Note: the PDK is modified. The flow below ran on IHP SG13G2 with a modified .lib file, in which the cells' delays, pin capacitances and power were randomly rescaled. The results are therefore not those of the original IHP SG13G2. The other PDK files (.lef, .gds, wire RC) are unchanged.

===== config.mk =====
export PLATFORM = ihp-sg13g2
export DESIGN_NAME = mips_multicycle_ctrl_flat
export DESIGN_NICKNAME = d
export VERILOG_FILES = /design/src/rtl/mips_multicycle_ctrl_pkg.sv /design/src/rtl/mips_multicycle_ctrl_if.sv /design/src/rtl/mips_multicycle_ctrl_alu_decoder.sv /design/src/rtl/mips_multicycle_ctrl.sv /design/src/flat_wrapper.sv
export SDC_FILE = /design/constraint.sdc
export NUM_CORES = 1
export LEC_CHECK = 0
export BUFFER_PORTS_ARGS = -buffer_cell sg13g2_buf_1
export CORE_AREA = 22 22 85 88
export DETAILED_ROUTE_END_ITERATION = 6
export DIE_AREA = 0 0 107 110
export GPL_ROUTABILITY_DRIVEN = 1
export LIB_FILES = /design/modified/sg13g2_stdcell_typ_1p20V_25C.lib
export SYNTH_ARGS = -nofsm -noshare
export SYNTH_HDL_FRONTEND = slang
export SYNTH_SLANG_ARGS = --single-unit

===== constraint.sdc =====
create_clock -name clk -period 1.5 [get_ports clk]
set_input_delay 0.3 -clock clk [delete_from_list [all_inputs] [get_ports clk]]
set_output_delay 0.3 -clock clk [all_outputs]
set_load 0.01 [all_outputs]

===== src/rtl/mips_multicycle_ctrl_pkg.sv =====
// Shared encodings for the multicycle MIPS control path: states, opcodes, functs, ALU opCodes.
// Latency: n/a (declarations only).
// Backpressure: n/a.
package mips_pkg;

    typedef enum logic [3:0] {
        S_FETCH   = 4'd0,
        S_DECODE  = 4'd1,
        S_MEMADR  = 4'd2,
        S_MEMRD   = 4'd3,
        S_MEMWB   = 4'd4,
        S_MEMWR   = 4'd5,
        S_EXECUTE = 4'd6,
        S_ALUWB   = 4'd7,
        S_BEQ     = 4'd8,
        S_BNE     = 4'd9,
        S_IMMEXEC = 4'd10,
        S_IMMWB   = 4'd11,
        S_JUMP    = 4'd12
    } state_t;

    localparam int unsigned NUM_STATES = 13;

    typedef enum logic [1:0] {
        ADD   = 2'd0,
        SUB   = 2'd1,
        FUNCT = 2'd2,
        IMM   = 2'd3
    } alu_op_t;

    localparam logic [5:0] OP_RTYPE = 6'b000000;
    localparam logic [5:0] OP_LW    = 6'b100011;
    localparam logic [5:0] OP_SW    = 6'b101011;
    localparam logic [5:0] OP_BEQ   = 6'b000100;
    localparam logic [5:0] OP_BNE   = 6'b000101;
    localparam logic [5:0] OP_ADDI  = 6'b001000;
    localparam logic [5:0] OP_ANDI  = 6'b001100;
    localparam logic [5:0] OP_ORI   = 6'b001101;
    localparam logic [5:0] OP_SLTI  = 6'b001010;
    localparam logic [5:0] OP_J     = 6'b000010;

    localparam logic [5:0] FN_ADD = 6'b100000;
    localparam logic [5:0] FN_SUB = 6'b100010;
    localparam logic [5:0] FN_AND = 6'b100100;
    localparam logic [5:0] FN_OR  = 6'b100101;
    localparam logic [5:0] FN_SLT = 6'b101010;
    localparam logic [5:0] FN_NOR = 6'b100111;

    localparam logic [3:0] ALU_AND = 4'b0000;
    localparam logic [3:0] ALU_OR  = 4'b0001;
    localparam logic [3:0] ALU_ADD = 4'b0010;
    localparam logic [3:0] ALU_SUB = 4'b0110;
    localparam logic [3:0] ALU_SLT = 4'b0111;
    localparam logic [3:0] ALU_NOR = 4'b1100;

    function automatic logic funct_supported(input logic [5:0] fn);
        return (fn == FN_ADD) || (fn == FN_SUB) || (fn == FN_AND) ||
               (fn == FN_OR)  || (fn == FN_SLT) || (fn == FN_NOR);
    endfunction

endpackage


===== src/rtl/mips_multicycle_ctrl_if.sv =====
// Bundle between the control FSM and the multicycle datapath.
// Latency: n/a (wiring only).
// Backpressure: none; the datapath always accepts control.
interface mips_multicycle_ctrl_if;
    logic [5:0] opcode;
    logic [5:0] funct;
    logic       zero;
    logic       ir_write;
    logic       pc_en;
    logic       iord;
    logic       mem_write;
    logic       reg_write;
    logic       reg_dst;
    logic       mem_to_reg;
    logic       alu_src_a;
    logic [1:0] alu_src_b;
    logic       imm_zext;
    logic [1:0] pc_src;
    logic [3:0] alu_ctrl;
    logic       illegal_op;
    logic [3:0] state_o;

    modport master (
        input  opcode, funct, zero,
        output ir_write, pc_en, iord, mem_write, reg_write, reg_dst, mem_to_reg,
               alu_src_a, alu_src_b, imm_zext, pc_src, alu_ctrl, illegal_op, state_o
    );

    modport slave (
        output opcode, funct, zero,
        input  ir_write, pc_en, iord, mem_write, reg_write, reg_dst, mem_to_reg,
               alu_src_a, alu_src_b, imm_zext, pc_src, alu_ctrl, illegal_op, state_o
    );
endinterface


===== src/rtl/mips_multicycle_ctrl_alu_decoder.sv =====
// ALU opCode decoder shared by the multicycle and future pipelined cores.
// Latency: combinational.
// Backpressure: none.
module mips_alu_decoder
    import mips_pkg::*;
(
    input  alu_op_t    alu_op,
    input  logic [5:0] funct,
    input  logic [5:0] opcode,
    output logic [3:0] alu_ctrl
);

    always_comb begin
        alu_ctrl = ALU_ADD;
        case (alu_op)
            ADD: alu_ctrl = ALU_ADD;
            SUB: alu_ctrl = ALU_SUB;
            FUNCT: begin
                case (funct)
                    FN_ADD:  alu_ctrl = ALU_ADD;
                    FN_SUB:  alu_ctrl = ALU_SUB;
                    FN_AND:  alu_ctrl = ALU_AND;
                    FN_OR:   alu_ctrl = ALU_OR;
                    FN_SLT:  alu_ctrl = ALU_SLT;
                    FN_NOR:  alu_ctrl = ALU_NOR;
                    default: alu_ctrl = ALU_ADD;
                endcase
            end
            IMM: begin
                case (opcode)
                    OP_ADDI: alu_ctrl = ALU_ADD;
                    OP_ANDI: alu_ctrl = ALU_AND;
                    OP_ORI:  alu_ctrl = ALU_OR;
                    OP_SLTI: alu_ctrl = ALU_SLT;
                    default: alu_ctrl = ALU_ADD;
                endcase
            end
            default: alu_ctrl = ALU_ADD;
        endcase
    end

endmodule


===== src/rtl/mips_multicycle_ctrl.sv =====
// Main control FSM for the multicycle MIPS datapath; drives every mux/enable and the ALU opCode.
// Latency: Moore outputs per state; lw 5, sw/R/imm 4, beq/bne/j 3 cycles.
// Backpressure: none; reset drops all write enables asynchronously.
module mips_multicycle_ctrl
    import mips_pkg::*;
#(
    parameter bit RESET_STATE_ONEHOT = 1'b0
) (
    input  logic                    clk,
    input  logic                    rst_n,
    mips_multicycle_ctrl_if.master  bus
);

    state_t  state;
    state_t  state_d;
    logic    illegal_q, illegal_d;

    logic    ir_write_c, pc_write_c, pc_en_c, iord_c, mem_write_c, reg_write_c;
    logic    reg_dst_c, mem_to_reg_c, alu_src_a_c, imm_zext_c;
    logic [1:0] alu_src_b_c, pc_src_c;
    alu_op_t alu_op_c;

    generate
        if (RESET_STATE_ONEHOT) begin : g_onehot
            logic [NUM_STATES-1:0] oh_q, oh_d;

            assign oh_d = NUM_STATES'(1) << state_d;

            always_ff @(posedge clk or negedge rst_n) begin
                if (!rst_n) oh_q <= NUM_STATES'(1);
                else        oh_q <= oh_d;
            end

            // Anything that is not exactly one-hot decodes as FETCH.
            always_comb begin
                state = S_FETCH;
                if ($onehot(oh_q)) begin
                    for (int i = 0; i < NUM_STATES; i++) begin
                        if (oh_q[i]) state = state_t'(4'(i));
                    end
                end
            end
        end else begin : g_binary
            logic [3:0] bin_q;

            always_ff @(posedge clk or negedge rst_n) begin
                if (!rst_n) bin_q <= S_FETCH;
                else        bin_q <= state_d;
            end

            assign state = state_t'(bin_q);
        end
    endgenerate

    always_ff @(posedge clk or negedge rst_n) begin
        if (!rst_n) illegal_q <= 1'b0;
        else        illegal_q <= illegal_d;
    end

    always_comb begin
        state_d      = S_FETCH;
        illegal_d    = illegal_q;
        ir_write_c   = 1'b0;
        pc_write_c   = 1'b0;
        pc_en_c      = 1'b0;
        iord_c       = 1'b0;
        mem_write_c  = 1'b0;
        reg_write_c  = 1'b0;
        reg_dst_c    = 1'b0;
        mem_to_reg_c = 1'b0;
        alu_src_a_c  = 1'b0;
        alu_src_b_c  = 2'b00;
        imm_zext_c   = 1'b0;
        pc_src_c     = 2'b00;
        alu_op_c     = ADD;

        case (state)
            S_FETCH: begin
                ir_write_c  = 1'b1;
                alu_src_b_c = 2'b01;
                pc_write_c  = 1'b1;
                state_d     = S_DECODE;
            end
            S_DECODE: begin
                // Branch target is precomputed here while the opcode is decoded.
                alu_src_b_c = 2'b11;
                case (bus.opcode)
                    OP_LW, OP_SW:                     state_d = S_MEMADR;
                    OP_BEQ:                           state_d = S_BEQ;
                    OP_BNE:                           state_d = S_BNE;
                    OP_ADDI, OP_ANDI, OP_ORI, OP_SLTI: state_d = S_IMMEXEC;
                    OP_J:                             state_d = S_JUMP;
                    OP_RTYPE: begin
                        if (funct_supported(bus.funct)) state_d = S_EXECUTE;
                        else                            illegal_d = 1'b1;
                    end
                    default: illegal_d = 1'b1;
                endcase
            end
            S_MEMADR: begin
                alu_src_a_c = 1'b1;
                alu_src_b_c = 2'b10;
                state_d     = (bus.opcode == OP_LW) ? S_MEMRD : S_MEMWR;
            end
            S_MEMRD: begin
                iord_c  = 1'b1;
                state_d = S_MEMWB;
            end
            S_MEMWB: begin
                mem_to_reg_c = 1'b1;
                reg_write_c  = 1'b1;
            end
            S_MEMWR: begin
                iord_c      = 1'b1;
                mem_write_c = 1'b1;
            end
            S_EXECUTE: begin
                alu_src_a_c = 1'b1;
                alu_op_c    = FUNCT;
                state_d     = S_ALUWB;
            end
            S_ALUWB: begin
                reg_dst_c   = 1'b1;
                reg_write_c = 1'b1;
            end
            S_BEQ, S_BNE: begin
                alu_src_a_c = 1'b1;
                alu_op_c    = SUB;
                pc_src_c    = 2'b01;
                pc_en_c     = (state == S_BEQ) ? bus.zero : ~bus.zero;
            end
            S_IMMEXEC: begin
                alu_src_a_c = 1'b1;
                alu_src_b_c = 2'b10;
                alu_op_c    = IMM;
                imm_zext_c  = (bus.opcode == OP_ANDI) || (bus.opcode == OP_ORI);
                state_d     = S_IMMWB;
            end
            S_IMMWB: begin
                reg_write_c = 1'b1;
            end
            S_JUMP: begin
                pc_src_c   = 2'b10;
                pc_write_c = 1'b1;
            end
            default: state_d = S_FETCH;
        endcase
    end

    mips_alu_decoder u_alu_dec (
        .alu_op   (alu_op_c),
        .funct    (bus.funct),
        .opcode   (bus.opcode),
        .alu_ctrl (bus.alu_ctrl)
    );

    // Enables are gated by rst_n so they fall in the same cycle reset asserts.
    assign bus.ir_write   = ir_write_c  & rst_n;
    assign bus.pc_en      = (pc_write_c | pc_en_c) & rst_n;
    assign bus.mem_write  = mem_write_c & rst_n;
    assign bus.reg_write  = reg_write_c & rst_n;
    assign bus.iord       = iord_c;
    assign bus.reg_dst    = reg_dst_c;
    assign bus.mem_to_reg = mem_to_reg_c;
    assign bus.alu_src_a  = alu_src_a_c;
    assign bus.alu_src_b  = alu_src_b_c;
    assign bus.imm_zext   = imm_zext_c;
    assign bus.pc_src     = pc_src_c;
    assign bus.illegal_op = illegal_q;
    assign bus.state_o    = state;

endmodule


===== src/flat_wrapper.sv =====
// flat-port wrapper written by rule: the top's interface ports become plain ports
module mips_multicycle_ctrl_flat import mips_pkg::*;
#(
    parameter bit RESET_STATE_ONEHOT = 1'b0
)
  (clk, rst_n, bus_opcode, bus_funct, bus_zero, bus_ir_write, bus_pc_en, bus_iord, bus_mem_write, bus_reg_write, bus_reg_dst, bus_mem_to_reg, bus_alu_src_a, bus_alu_src_b, bus_imm_zext, bus_pc_src, bus_alu_ctrl, bus_illegal_op, bus_state_o);
  mips_multicycle_ctrl_if bus_i ();
  input  logic clk;
  input  logic rst_n;
  input wire logic [$bits(bus_i.opcode)-1:0] bus_opcode;
  input wire logic [$bits(bus_i.funct)-1:0] bus_funct;
  input wire logic [$bits(bus_i.zero)-1:0] bus_zero;
  output wire logic [$bits(bus_i.ir_write)-1:0] bus_ir_write;
  output wire logic [$bits(bus_i.pc_en)-1:0] bus_pc_en;
  output wire logic [$bits(bus_i.iord)-1:0] bus_iord;
  output wire logic [$bits(bus_i.mem_write)-1:0] bus_mem_write;
  output wire logic [$bits(bus_i.reg_write)-1:0] bus_reg_write;
  output wire logic [$bits(bus_i.reg_dst)-1:0] bus_reg_dst;
  output wire logic [$bits(bus_i.mem_to_reg)-1:0] bus_mem_to_reg;
  output wire logic [$bits(bus_i.alu_src_a)-1:0] bus_alu_src_a;
  output wire logic [$bits(bus_i.alu_src_b)-1:0] bus_alu_src_b;
  output wire logic [$bits(bus_i.imm_zext)-1:0] bus_imm_zext;
  output wire logic [$bits(bus_i.pc_src)-1:0] bus_pc_src;
  output wire logic [$bits(bus_i.alu_ctrl)-1:0] bus_alu_ctrl;
  output wire logic [$bits(bus_i.illegal_op)-1:0] bus_illegal_op;
  output wire logic [$bits(bus_i.state_o)-1:0] bus_state_o;
  assign bus_i.opcode = bus_opcode;
  assign bus_i.funct = bus_funct;
  assign bus_i.zero = bus_zero;
  assign bus_ir_write = bus_i.ir_write;
  assign bus_pc_en = bus_i.pc_en;
  assign bus_iord = bus_i.iord;
  assign bus_mem_write = bus_i.mem_write;
  assign bus_reg_write = bus_i.reg_write;
  assign bus_reg_dst = bus_i.reg_dst;
  assign bus_mem_to_reg = bus_i.mem_to_reg;
  assign bus_alu_src_a = bus_i.alu_src_a;
  assign bus_alu_src_b = bus_i.alu_src_b;
  assign bus_imm_zext = bus_i.imm_zext;
  assign bus_pc_src = bus_i.pc_src;
  assign bus_alu_ctrl = bus_i.alu_ctrl;
  assign bus_illegal_op = bus_i.illegal_op;
  assign bus_state_o = bus_i.state_o;
  mips_multicycle_ctrl #(.RESET_STATE_ONEHOT(RESET_STATE_ONEHOT)) u_core (.clk(clk), .rst_n(rst_n), .bus(bus_i));
endmodule

===== ihp-sg13g2_excerpts/config.mk =====
# Excerpt of ihp-sg13g2/config.mk
# The design's config.mk overrides what is set with ?=.
export DONT_USE_CELLS += \
sg13g2_lgcp_1 \
sg13g2_sighold \
sg13g2_slgcp_1 \
sg13g2_dfrbp_2
export IO_PLACER_V ?= Metal2
export IO_PLACER_H ?= Metal3
export CORE_MARGIN ?= 17.5
export PLACE_DENSITY ?= 0.65
export MIN_ROUTING_LAYER    ?= Metal2
export MAX_ROUTING_LAYER    ?= Metal5

===== ihp-sg13g2_excerpts/tech.lef =====
# Excerpt of ihp-sg13g2/lef/sg13g2_tech.lef
LAYER Metal1
  TYPE ROUTING ;
  DIRECTION HORIZONTAL ;
  PITCH 0.42 ;
  WIDTH 0.16 ;
END Metal1
LAYER Metal2
  TYPE ROUTING ;
  DIRECTION VERTICAL ;
  PITCH 0.48 ;
  WIDTH 0.20 ;
END Metal2
LAYER Metal3
  TYPE ROUTING ;
  DIRECTION HORIZONTAL ;
  PITCH 0.42 ;
  WIDTH 0.20 ;
END Metal3
LAYER Metal4
  TYPE ROUTING ;
  DIRECTION VERTICAL ;
  PITCH 0.48 ;
  WIDTH 0.20 ;
END Metal4
LAYER Metal5
  TYPE ROUTING ;
  DIRECTION HORIZONTAL ;
  PITCH 0.42 ;
  WIDTH 0.20 ;
END Metal5
# Excerpt of ihp-sg13g2/lef/sg13g2_stdcell.lef
SITE CoreSite
  CLASS CORE ;
  SIZE 0.48 BY 3.78 ;
END CoreSite

===== ihp-sg13g2_excerpts/setRC.tcl =====
# Excerpt of ihp-sg13g2/setRC.tcl
# kohm/um and pF/um, for estimates until the routed wires are extracted.
set_layer_rc -layer Metal2 -resistance 2.53519E-03 -capacitance 1.69121E-04
set_layer_rc -layer Metal3 -resistance 1.54329E-03 -capacitance 1.82832E-04
set_layer_rc -layer Metal4 -resistance 6.31424E-04 -capacitance 1.66454E-04
set_layer_rc -layer Metal5 -resistance 6.84051E-04 -capacitance 8.57431E-05
set_wire_rc -signal -resistance 2.07259E-03 -capacitance 1.73072E-04
set_wire_rc -clock -resistance 2.48603E-03 -capacitance 1.44812E-04

===== ihp-sg13g2_excerpts/modified/cells.lib =====
/* Modified .lib (not the original IHP SG13G2 values) */
/* An excerpt, not the whole library; the values are the modified ones that the flow read. Cells:
   for some kinds of gate, the type with the most total area after synthesis. Some cells of the
   worst setup path after synthesis are included. Some of that path's arcs have their delay table,
   with only the index points near the path's slews and loads. Where several tables fit an arc's
   edges, the slowest sets its delay; tables that set no delay on this path are left out. Further
   tables are examples, with their first few index points only. Other cells, attributes and tables
   are omitted. */
/* /design/modified/sg13g2_stdcell_typ_1p20V_25C.lib (modified) */
library (sg13g2_stdcell_typ_1p20V_25C) {
  delay_model : table_lookup;
  capacitive_load_unit (1,pf);
  leakage_power_unit : "1pW";
  time_unit : "1ns";
  voltage_unit : "1V";
  nom_voltage : 1.2;
  power_lut_template (POWER_7x7ds1) {
    variable_1 : input_transition_time;
    variable_2 : total_output_net_capacitance;
  }
  lu_table_template (TIMING_DELAY_7x7ds1) {
    variable_1 : input_net_transition;
    variable_2 : total_output_net_capacitance;
  }
  power_lut_template (passive_POWER_7x1ds1) {
    variable_1 : input_transition_time;
  }
  cell (sg13g2_a21o_1) {
    area : 12.7008;
    pin (X) {
      direction : "output";
      function : "((A1*A2)+B1)";
      timing () {
        related_pin : "B1";
        timing_sense : positive_unate;
        timing_type : combinational;
        when : "(A1 * !A2)";
        cell_fall (TIMING_DELAY_7x7ds1) {
          index_1 ("0.0186, 0.0966, 0.174");
          index_2 ("0.001, 0.0234");
          values ( \
            "0.0838304, 0.14392", \
            "0.113972, 0.174408", \
            "0.135927, 0.197776" \
          );
        }
      }
    }
    pin (A1) {
      direction : "input";
      capacitance : 0.002473;
      rise_capacitance : 0.00246608;
      fall_capacitance : 0.00247992;
    }
    pin (A2) {
      direction : "input";
      capacitance : 0.00255468;
      rise_capacitance : 0.00259476;
      fall_capacitance : 0.00251458;
    }
    pin (B1) {
      direction : "input";
      capacitance : 0.00239478;
      rise_capacitance : 0.00245332;
      fall_capacitance : 0.00233625;
    }
  }
  cell (sg13g2_a21oi_1) {
    area : 9.072;
    cell_leakage_power : 93.8711;
    pin (Y) {
      direction : "output";
      function : "!((A1*A2)+B1)";
      timing () {
        related_pin : "B1";
        timing_sense : negative_unate;
        timing_type : combinational;
        when : "(A1 * !A2)";
        cell_fall (TIMING_DELAY_7x7ds1) {
          index_1 ("0.0186, 0.0966");
          index_2 ("0.001, 0.0234, 0.039");
          values ( \
            "0.0207028, 0.0691484, 0.101444", \
            "0.0409651, 0.112086, 0.147202" \
          );
        }
      }
    }
    pin (A1) {
      direction : "input";
      capacitance : 0.00274267;
      rise_capacitance : 0.00271719;
      fall_capacitance : 0.00276815;
    }
    pin (A2) {
      direction : "input";
      capacitance : 0.00277504;
      rise_capacitance : 0.0028172;
      fall_capacitance : 0.00273288;
    }
    pin (B1) {
      direction : "input";
      capacitance : 0.00261924;
      rise_capacitance : 0.00268341;
      fall_capacitance : 0.00255509;
    }
  }
  cell (sg13g2_and2_1) {
    area : 9.072;
    cell_leakage_power : 144.491;
    pin (X) {
      direction : "output";
      function : "(A*B)";
      timing () {
        related_pin : "A";
        timing_sense : positive_unate;
        timing_type : combinational;
        cell_rise (TIMING_DELAY_7x7ds1) {
          index_1 ("0.0186, 0.0966, 0.174");
          index_2 ("0.001, 0.0234, 0.039");
          values ( \
            "0.078231, 0.159397, 0.210966", \
            "0.116215, 0.198529, 0.250009", \
            "0.141141, 0.22443, 0.276177" \
          );
        }
      }
    }
    pin (A) {
      direction : "input";
      capacitance : 0.00233916;
      rise_capacitance : 0.00234082;
      fall_capacitance : 0.00233748;
    }
    pin (B) {
      direction : "input";
      capacitance : 0.00233323;
      rise_capacitance : 0.00238234;
      fall_capacitance : 0.00228412;
    }
  }
  cell (sg13g2_buf_8) {
    area : 23.5872;
    cell_leakage_power : 789.667;
    pin (X) {
      direction : "output";
      function : "A";
      timing () {
        related_pin : "A";
        timing_sense : positive_unate;
        timing_type : combinational;
        cell_rise (TIMING_DELAY_7x7ds1) {
          index_1 ("0.0186, 0.0966, 0.174");
          index_2 ("0.001, 0.1872, 0.312");
          values ( \
            "0.0787773, 0.181483, 0.243335", \
            "0.132087, 0.23645, 0.298092", \
            "0.166769, 0.273901, 0.335411" \
          );
        }
      }
    }
    pin (A) {
      direction : "input";
      capacitance : 0.00813749;
      rise_capacitance : 0.00827341;
      fall_capacitance : 0.00800158;
    }
  }
  cell (sg13g2_dfrbpq_1) {
    area : 48.9888;
    cell_leakage_power : 352.256;
    pin (Q) {
      direction : "output";
      function : "IQ";
      timing () {
        related_pin : "CLK";
        timing_sense : non_unate;
        timing_type : rising_edge;
        cell_rise (TIMING_DELAY_7x7ds1) {
          index_1 ("0.0186, 0.0966");
          index_2 ("0.001, 0.0234");
          values ( \
            "0.148496, 0.210478", \
            "0.184189, 0.246717" \
          );
        }
      }
    }
    pin (CLK) {
      direction : "input";
      capacitance : 0.0026035;
      rise_capacitance : 0.00279119;
      fall_capacitance : 0.00238453;
      internal_power () {
        rise_power (passive_POWER_7x1ds1) {
          index_1 ("0.0186, 0.0966");
          values ( \
            "0.00905838, 0.00874161" \
          );
        }
      }
    }
    pin (D) {
      direction : "input";
      capacitance : 0.00133444;
      rise_capacitance : 0.00132496;
      fall_capacitance : 0.00134394;
    }
    pin (RESET_B) {
      direction : "input";
      capacitance : 0.00478146;
      rise_capacitance : 0.00479079;
      fall_capacitance : 0.00477368;
    }
    ff (IQ,IQN) {
      clear : "RESET_B'";
      clocked_on : "CLK";
      next_state : "D";
    }
  }
  cell (sg13g2_inv_1) {
    area : 5.4432;
    cell_leakage_power : 55.4428;
    pin (Y) {
      direction : "output";
      function : "!(A)";
      timing () {
        related_pin : "A";
        timing_sense : negative_unate;
        timing_type : combinational;
        cell_rise (TIMING_DELAY_7x7ds1) {
          index_1 ("0.0186, 0.0966, 0.174");
          index_2 ("0.001, 0.0234");
          values ( \
            "0.0183026, 0.0755582", \
            "0.0354517, 0.113367", \
            "0.0440188, 0.143317" \
          );
        }
      }
    }
    pin (A) {
      direction : "input";
      capacitance : 0.00220794;
      rise_capacitance : 0.00224778;
      fall_capacitance : 0.0021681;
    }
  }
  cell (sg13g2_mux2_1) {
    area : 18.144;
    cell_leakage_power : 293.143;
    pin (X) {
      direction : "output";
      function : "(!S*A0)+(S*A1)";
      timing () {
        related_pin : "A0";
        timing_sense : positive_unate;
        timing_type : combinational;
        cell_rise (TIMING_DELAY_7x7ds1) {
          index_1 ("0.0186, 0.0966");
          index_2 ("0.001, 0.0234, 0.039");
          values ( \
            "0.0692086, 0.131073, 0.169959", \
            "0.100319, 0.162475, 0.201445" \
          );
        }
      }
    }
    pin (A0) {
      direction : "input";
      capacitance : 0.00214102;
      rise_capacitance : 0.00217372;
      fall_capacitance : 0.00210832;
    }
    pin (A1) {
      direction : "input";
      capacitance : 0.00222115;
      rise_capacitance : 0.00225371;
      fall_capacitance : 0.00218859;
    }
    pin (S) {
      direction : "input";
      capacitance : 0.00388874;
      rise_capacitance : 0.00392437;
      fall_capacitance : 0.0038531;
    }
  }
  cell (sg13g2_nand2_1) {
    area : 7.2576;
    cell_leakage_power : 102.369;
    pin (Y) {
      direction : "output";
      function : "!(A*B)";
    }
    pin (A) {
      direction : "input";
      capacitance : 0.00294365;
      rise_capacitance : 0.00298619;
      fall_capacitance : 0.0029011;
    }
    pin (B) {
      direction : "input";
      capacitance : 0.00303768;
      rise_capacitance : 0.00315795;
      fall_capacitance : 0.0029174;
    }
  }
  cell (sg13g2_nand4_1) {
    area : 10.8864;
    pin (Y) {
      direction : "output";
      function : "!(A*B*C*D)";
      timing () {
        related_pin : "D";
        timing_sense : negative_unate;
        timing_type : combinational;
        cell_fall (TIMING_DELAY_7x7ds1) {
          index_1 ("0.0186, 0.0966");
          index_2 ("0.001, 0.0234");
          values ( \
            "0.0995476, 0.313068", \
            "0.130553, 0.347982" \
          );
        }
      }
    }
    pin (A) {
      direction : "input";
      capacitance : 0.00292845;
      rise_capacitance : 0.00296052;
      fall_capacitance : 0.00289637;
    }
    pin (B) {
      direction : "input";
      capacitance : 0.00307055;
      rise_capacitance : 0.00316912;
      fall_capacitance : 0.00297196;
    }
    pin (C) {
      direction : "input";
      capacitance : 0.00308965;
      rise_capacitance : 0.00320119;
      fall_capacitance : 0.00297811;
    }
    pin (D) {
      direction : "input";
      capacitance : 0.00305933;
      rise_capacitance : 0.0031837;
      fall_capacitance : 0.00293497;
    }
  }
  cell (sg13g2_nor2_1) {
    area : 7.2576;
    cell_leakage_power : 75.4604;
    pin (Y) {
      direction : "output";
      function : "!(A+B)";
      internal_power () {
        related_pin : "B";
        rise_power (POWER_7x7ds1) {
          index_1 ("0.0186, 0.0966, 0.174");
          index_2 ("0.001, 0.0234, 0.039");
          values ( \
            "0.00281261, 0.00333868, 0.00334184", \
            "0.00270757, 0.00301975, 0.00306447", \
            "0.0029016, 0.0029919, 0.00301587" \
          );
        }
      }
    }
    pin (A) {
      direction : "input";
      capacitance : 0.00328393;
      rise_capacitance : 0.00325315;
      fall_capacitance : 0.00331471;
    }
    pin (B) {
      direction : "input";
      capacitance : 0.00315258;
      rise_capacitance : 0.00323219;
      fall_capacitance : 0.00307297;
    }
  }
  cell (sg13g2_nor2_2) {
    area : 10.8864;
    pin (Y) {
      direction : "output";
      function : "!(A+B)";
      timing () {
        related_pin : "A";
        timing_sense : negative_unate;
        timing_type : combinational;
        cell_rise (TIMING_DELAY_7x7ds1) {
          index_1 ("0.174, 0.3294");
          index_2 ("0.001, 0.0234");
          values ( \
            "0.0783199, 0.168767", \
            "0.0930734, 0.208407" \
          );
        }
      }
    }
    pin (A) {
      direction : "input";
      capacitance : 0.00626759;
      rise_capacitance : 0.00621821;
      fall_capacitance : 0.00631696;
    }
    pin (B) {
      direction : "input";
      capacitance : 0.00605267;
      rise_capacitance : 0.00621121;
      fall_capacitance : 0.00589411;
    }
  }
  cell (sg13g2_nor2b_2) {
    area : 12.7008;
    pin (Y) {
      direction : "output";
      function : "!(A+!B_N)";
      timing () {
        related_pin : "B_N";
        timing_sense : positive_unate;
        timing_type : combinational;
        cell_rise (TIMING_DELAY_7x7ds1) {
          index_1 ("0.0186, 0.0966");
          index_2 ("0.001, 0.0468");
          values ( \
            "0.0824852, 0.224681", \
            "0.122413, 0.264733" \
          );
        }
      }
    }
    pin (A) {
      direction : "input";
      capacitance : 0.00612538;
      rise_capacitance : 0.00629422;
      fall_capacitance : 0.00595656;
    }
    pin (B_N) {
      direction : "input";
      capacitance : 0.00289491;
      rise_capacitance : 0.00294302;
      fall_capacitance : 0.00284679;
    }
  }
  cell (sg13g2_o21ai_1) {
    area : 9.072;
    cell_leakage_power : 160.833;
    pin (Y) {
      direction : "output";
      function : "!((A1+A2)*B1)";
      timing () {
        related_pin : "A1";
        timing_sense : negative_unate;
        timing_type : combinational;
        cell_rise (TIMING_DELAY_7x7ds1) {
          index_1 ("0.0186, 0.0966");
          index_2 ("0.001, 0.0234");
          values ( \
            "0.0768677, 0.257171", \
            "0.109651, 0.294437" \
          );
        }
      }
      internal_power () {
        related_pin : "B1";
        rise_power (POWER_7x7ds1) {
          index_1 ("0.0186, 0.0966");
          index_2 ("0.001, 0.0234, 0.039");
          values ( \
            "0.00136365, 0.00177718, 0.00177104", \
            "0.00124016, 0.00158713, 0.0016185" \
          );
        }
      }
    }
    pin (A1) {
      direction : "input";
      capacitance : 0.00252866;
      rise_capacitance : 0.00259813;
      fall_capacitance : 0.00245919;
    }
    pin (A2) {
      direction : "input";
      capacitance : 0.00250545;
      rise_capacitance : 0.00264566;
      fall_capacitance : 0.00236525;
    }
    pin (B1) {
      direction : "input";
      capacitance : 0.00240722;
      rise_capacitance : 0.00247472;
      fall_capacitance : 0.00233973;
    }
  }
  cell (sg13g2_or2_1) {
    area : 9.072;
    cell_leakage_power : 93.0649;
    pin (X) {
      direction : "output";
      function : "(A+B)";
      timing () {
        related_pin : "A";
        timing_sense : positive_unate;
        timing_type : combinational;
        cell_rise (TIMING_DELAY_7x7ds1) {
          index_1 ("0.0186, 0.0966, 0.174");
          index_2 ("0.001, 0.0234");
          values ( \
            "0.0428387, 0.0929792", \
            "0.0710831, 0.121621", \
            "0.0892977, 0.140497" \
          );
        }
      }
    }
    pin (A) {
      direction : "input";
      capacitance : 0.002765;
      rise_capacitance : 0.00275442;
      fall_capacitance : 0.00277557;
    }
    pin (B) {
      direction : "input";
      capacitance : 0.00257277;
      rise_capacitance : 0.00263084;
      fall_capacitance : 0.0025147;
    }
  }
  cell (sg13g2_xnor2_1) {
    area : 14.5152;
    cell_leakage_power : 144.128;
    pin (Y) {
      direction : "output";
      function : "!(A^B)";
      timing () {
        related_pin : "A";
        timing_sense : non_unate;
        timing_type : combinational;
        cell_rise (TIMING_DELAY_7x7ds1) {
          index_1 ("0.0186, 0.0966, 0.174");
          index_2 ("0.001, 0.0234");
          values ( \
            "0.0467806, 0.160317", \
            "0.0704665, 0.187981", \
            "0.0851806, 0.211876" \
          );
        }
      }
    }
    pin (A) {
      direction : "input";
      capacitance : 0.00550935;
      rise_capacitance : 0.00554188;
      fall_capacitance : 0.00547683;
    }
    pin (B) {
      direction : "input";
      capacitance : 0.00498654;
      rise_capacitance : 0.00500742;
      fall_capacitance : 0.00496567;
    }
  }
}

The following results are with the modified .lib, not the original.
# After elaboration in Yosys (flattened, before gate mapping)

Cells that the tools add are included.

Register bits: 5
Input port bits: 15
Word-level logic and storage cells: 82

Equality and inequality tests: 31
Muxes and demuxes: 23
Bitwise logic cells: 7
Reductions and logical operators: 19

Operators with widths:

| cell               | count |
|---|---|
| $eq 6x6->1 const B | 8 |
| $pmux 4 s6         | 2 |
| $eq 6x4->1 const B | 4 |
| $eq 4x4->1 const B | 5 |
| $pmux 4 s5         | 1 |
| $eq 4x3->1 const B | 4 |
| $pmux 4 s4         | 1 |
| $eq 6x3->1 const B | 2 |
| $mux 1             | 12 |
| $pmux 2 s3         | 2 |
| $reduce_or 2->1    | 5 |
| $pmux 3 s3         | 1 |
| $reduce_or 9->1    | 1 |
| $eq 4x2->1 const B | 2 |
| $eq 6x2->1 const B | 1 |
| $logic_not 6->1    | 1 |
| $logic_or 1x1->1   | 6 |
| $mux 3             | 2 |
| $reduce_or 5->1    | 1 |
| $and 1x1->1        | 4 |
| $eq 2x2->1 const B | 2 |
| $eq 4x1->1 const B | 1 |
| $logic_not 4->1    | 1 |
| $pmux 2 s2         | 1 |
| other kinds (9)    | 10 |

# Depth between registers and ports, before layout

Word-level depth: 9
Depth in mapped cells: 6
Depth with buffers taken out: 5

# Hierarchy

A second synthesis with hierarchy kept.

Cell total of the unflattened synthesis: 118
Area total of the unflattened synthesis: 1353.4 sq um

By module, submodules not included:

| module               | times used | cells each | area each (sq um) | seq. area each (sq um) |
|---|---|---|---|---|
| mips_multicycle_ctrl | 1          | 91         | 1104.9            | 244.9 |
| mips_alu_decoder     | 1          | 27         | 248.5             | 0.0 |

# Worst setup path before layout

OpenSTA, ideal clock, no wires.

Path kind: reg-to-output
From: reg u_core.g_binary.bin_q[3] (netlist: u_core.bus.state_o[3])
To: out bus_alu_ctrl[1]
Arrival: 0.974 ns
Data required time: 1.200 ns
Setup slack: 0.226 ns
Cell stages (with the launch flop): 7
Path through: dfrbpq_1 -> buf_8 -> nor2b_2 -> nand4_1 -> nor2_2 -> a21oi_1 -> a21o_1

Longest elaborated chain between the ends: 5

RTL lines:

| what                               | RTL line                               | text |
|---|---|---|
| start, declared                    | mips_multicycle_ctrl.sv:44             | `logic [3:0] bin_q;` |
| start signal, assigned             | mips_multicycle_ctrl.sv:48             | `else bin_q <= state_d;` |
| $eq 4x4->1                         | mips_multicycle_ctrl.sv:77             | `case (state)` |
| $reduce_or 2->1                    | mips_multicycle_ctrl.sv:77             |  |
| $pmux 2 s3 *                       | mips_multicycle_ctrl.sv:77             |  |
| $eq 2x2->1 (tied with other cells) | mips_multicycle_ctrl_alu_decoder.sv:15 | `case (alu_op)` |
| $pmux 4 s4 *                       | mips_multicycle_ctrl_alu_decoder.sv:15 |  |
| end, declared                      | flat_wrapper.sv:24                     | `output wire logic [$bits(bus_i.alu_ctrl)-1:0] bus_alu_ctrl;` |

Mark *: on every way between the ends. The rest lies on a longest branch, timed or not.

# Worst setup path after layout

From: reg u_core.g_binary.bin_q[3] (netlist: u_core.bus.state_o[3])
To: out bus_alu_ctrl[2]

The elaborated chain is that of the path after synthesis.

# Cells and area after synthesis, for the excerpt's cell types

Instances and area:

| cell type        | count | area of all instances (sq um) |
|---|---|---|
| dfrbpq_1         | 5     | 244.9 |
| nor2_1           | 14    | 101.6 |
| o21ai_1          | 11    | 99.8 |
| a21oi_1          | 9     | 81.6 |
| nand2_1          | 10    | 72.6 |
| a21o_1           | 4     | 50.8 |
| inv_1            | 8     | 43.5 |
| nand4_1          | 3     | 32.7 |
| nor2b_2          | 2     | 25.4 |
| buf_8            | 1     | 23.6 |
| and2_1           | 2     | 18.1 |
| mux2_1           | 1     | 18.1 |
| xnor2_1          | 1     | 14.5 |
| nor2_2           | 1     | 10.9 |
| or2_1            | 1     | 9.1 |
| other types (12) | 36    | 355.5 |
| total            | 109   | 1202.9 |

# Worst setup path after synthesis, arc by arc

OpenSTA, ideal clock, no wires.

Path kind: reg-to-output
Clock arrival at the launching flip-flop: 0.0000 ns

Arc by arc:

| cell type | timing arc | edges        | input slew (ns) | load (pF) | cell delay (ns) |
|---|---|---|---|---|---|
| dfrbpq_1  | CLK -> Q   | rise -> rise | 0.0000          | 0.0205    | 0.1939 |
| buf_8     | A -> X     | rise -> rise | 0.0875          | 0.0305    | 0.1424 |
| nor2b_2   | B_N -> Y   | rise -> rise | 0.0446          | 0.0087    | 0.1198 |
| nand4_1   | D -> Y     | rise -> fall | 0.0670          | 0.0118    | 0.2231 |
| nor2_2    | A -> Y     | fall -> rise | 0.1998          | 0.0127    | 0.1301 |
| a21oi_1   | B1 -> Y    | rise -> fall | 0.0934          | 0.0023    | 0.0443 |
| a21o_1    | B1 -> X    | fall -> fall | 0.0505          | 0.0100    | 0.1203 |

Arrival: 0.9739 ns
Data required time: 1.2000 ns
Setup slack: 0.2261 ns

The following results are with the modified .lib, not the original.
==> out/qor.yml <==
multi_input_area_sq_um: 889.1
taps: 0
status: "complete, but fails checks"
grt.total_usage_pct: 4.358
ir_drop_v: 0.0006988
yosys.area.top_type: "dfrbpq_1"
synth_seq_cells: 5
drv_cap: 0
max_freq_ghz: 0.6536
ant_nets: 0
fin_skew_ns: 0.003805
clk_latency_ns: 0.21
synth_fp_nets: 124
wl_metal4_microns: 47
final_cell_mix: "buf_1 (45), nor2_1 (12), o21ai_1 (11), buf_2 (11), nand2_1 (10)"
synthCells: 109
synth_cell_types: 27
routed_wl_microns: 3834
vias: 939
cp_cell_sequence: "nor2b_2 -> nand4_1 -> nor3_2 -> nor2_2 -> o21ai_1 -> buf_2"
cp_slowest_cell: "nand4_1"
gp_congestion: 0.5635
worst-setup-path-type: "reg -> out"
fillers: 281
cts_tree: "built"
period_needed_ns: 1.530
overflow: 0
ioPinCount: 37
place_ws_ns: 0.03271
finalWorstSetupSlack_ns: -0.03009
vias_per_cell: 5.796
htreeDepth: 1
root_buffer: "buf_2"
drt-initial-drc-count: 69
hold_path_class: "reg -> reg"
final_hold_viol_count: 0
syn-cell-area_sq_um: 1203
antenna_found_initial: 0
clockBufferDepth: 2
avgSynthCellArea_sq_um: 11.04
finalCritPeriodShare_pct: 102.0
path_max_fanout: 4
dieArea_sq_um: 11770
hpwl_microns: 3217
finalSetupViolations: 2
dieHeight_microns: 110
ys_seq_area_share_pct: 20.36
rows: 17
drt-metal2-wl_microns: 2089
p_leak_nw: 194.1
routedWlPerCell_microns: 23.67
yosysWarnings: 1
die_w_microns: 107
cp.required_ns: 1.20
cp-start-kind: "flip-flop"
yosysTopAreaCellShare_pct: 20.36
top_layer: "Metal4"
end_kind: "output pin"
arrival_ns: 1.23
drv_fanout: 0
crit_family: "simple AND/OR/NAND/NOR gates"
layout.nets: 178
fp.coreArea_sq_um: 4041
critPathBufInv: 1
synth_ff_type: "dfrbpq_1"
port-buffer-count: 36
area_growth_pct: 35.90
synth_area_leaders: "dfrbpq_1 (20%), nor2_1 (8.4%), o21ai_1 (8.3%)"
grt_pass1_wl_microns: 5760
grt_max_degree: 9
powerDensity_nw_per_um2: 332.4
cpPeakStageDelay_ns: 0.28
cts.sinks: 5
grt_pass1_vias: 914
post-route-drc-count: 0
seq_area_sq_um: 252.2
clkTransAtPathRegs_ns: 0.06
final_common_cell: "buf_1"
antenna_cells: 0
start_util_pct: 29.77
first_pass_iters: 4
numCtsBuffers: 3
tns_ns: -0.05232
slew-limit-headroom_pct: 88.84
final_layout_size_suffix_gt1_share_pct: 14.81
rsz0062_at_grt: "yes"
worst_pin_slew_ns: 0.2797
finalMaxSlewViolations: 0
violations: "setup timing"
dr_wl_metal3_microns: 1698
## kinds of logic (layout without fill, tap and decap cells)
logic type                count (synthesis)  in the layout  synth area share, %
and+or+nand+nor                          63             63                47.06
xor gates and xnor gates                  1              1                1.207
muxes                                     1              1                1.508
DFF                                       5              5                20.36
AOI/OAI and AO/OA                        27             27                22.32
buffers and inverters                    12             65                7.542
## Yosys cell counts, types with 3 or more instances
cell       n
nand4_1    3
nor2_1    14
a21oi_1    9
inv_1      8
nor4_1     3
nor3_1     9
nand3_1    6
a21o_1     4
nand2_1   10
dfrbpq_1   5
nand2b_1   4
nor2b_1    4
o21ai_1   11
## layout make-up
class | instances | share of cell area [%]
clock buffer | 4 | 2.220
sequential | 5 | 15.43
multi-input combinational | 92 | 54.38
inverter | 8 | 2.664
timing repair buffer | 53 | 25.31
## flip-flops by register name (all words and copies together) (netlist names)
name / flops
u_core.bus.state_o: 4
u_core.bus.illegal_op: 1
## repair_timing
| action | 4_1_cts | 5_1_grt |
|---|---|---|
| resized for setup | 6 | 12 |
| endpoints found under the setup margin | 9 | 10 |
| endpoints found under the hold margin | 0 | 0 |
| pin swaps | 3 | 6 |
| setup buffers | 3 | 1 |
| hold buffers | 0 | 0 |
## metal layers
layer,up-vias,track usage [%]
Metal5,-,0
Metal4,0,0
Metal3,14,6.688
Metal2,434,11.23
Metal1,491,-
## stage by stage
step           area [sq um]  power (mW)  hold WS [ns]  util [%]  instances
6_report               1635      0.5433        0.2683     40.46        162
2_1_floorplan          1203      0.3309        0.2679         -        109
5_1_grt                1635      0.5802        0.2837     40.46        162
3_3_place_gp           1511      0.4258        0.2560     37.40        154
4_1_cts                1580      0.5302        0.2714     39.11        161
3_5_place_dp           1511      0.4297        0.2576     37.40        154
## worst reg2reg max path, delay by kind of cell, from the launching register on
family | cells | stage delay, ns
AND/OR/NAND/NOR | 3 | 0.41
flip-flops | 1 | 0.20
buffers and inverters | 1 | 0.20
AO/OA/AOI/OAI | 1 | 0.09
## path summary, 6_finish.rpt
check | start | to | slack (ns) | cells past startpoint
setup / recovery | u_core.bus.state_o[3]$_DFF_PN0_ | bus_alu_ctrl[2] | -0.03 | 6
hold / removal | u_core.bus.illegal_op$_DFFE_PN0P_ | u_core.bus.illegal_op$_DFFE_PN0P_ | 0.27 | 2
setup reg to reg | u_core.bus.state_o[3]$_DFF_PN0_ | u_core.bus.illegal_op$_DFFE_PN0P_ | 0.48 | 5
hold reg to reg | u_core.bus.illegal_op$_DFFE_PN0P_ | u_core.bus.illegal_op$_DFFE_PN0P_ | 0.27 | 2
max in group asynchronous | rst_n | u_core.bus.state_o[2]$_DFF_PN0_ | 0.86 | 2
min in group asynchronous | rst_n | u_core.bus.state_o[1]$_DFF_PN0_ | 0.62 | 2
## report_power, final
group / switching [mW] / internal [mW]
sequential: 0.0240 / 0.169
clock: 0.0353 / 0.0610
combinational: 0.149 / 0.104
Note: power is estimated with default switching activity, not from simulation.
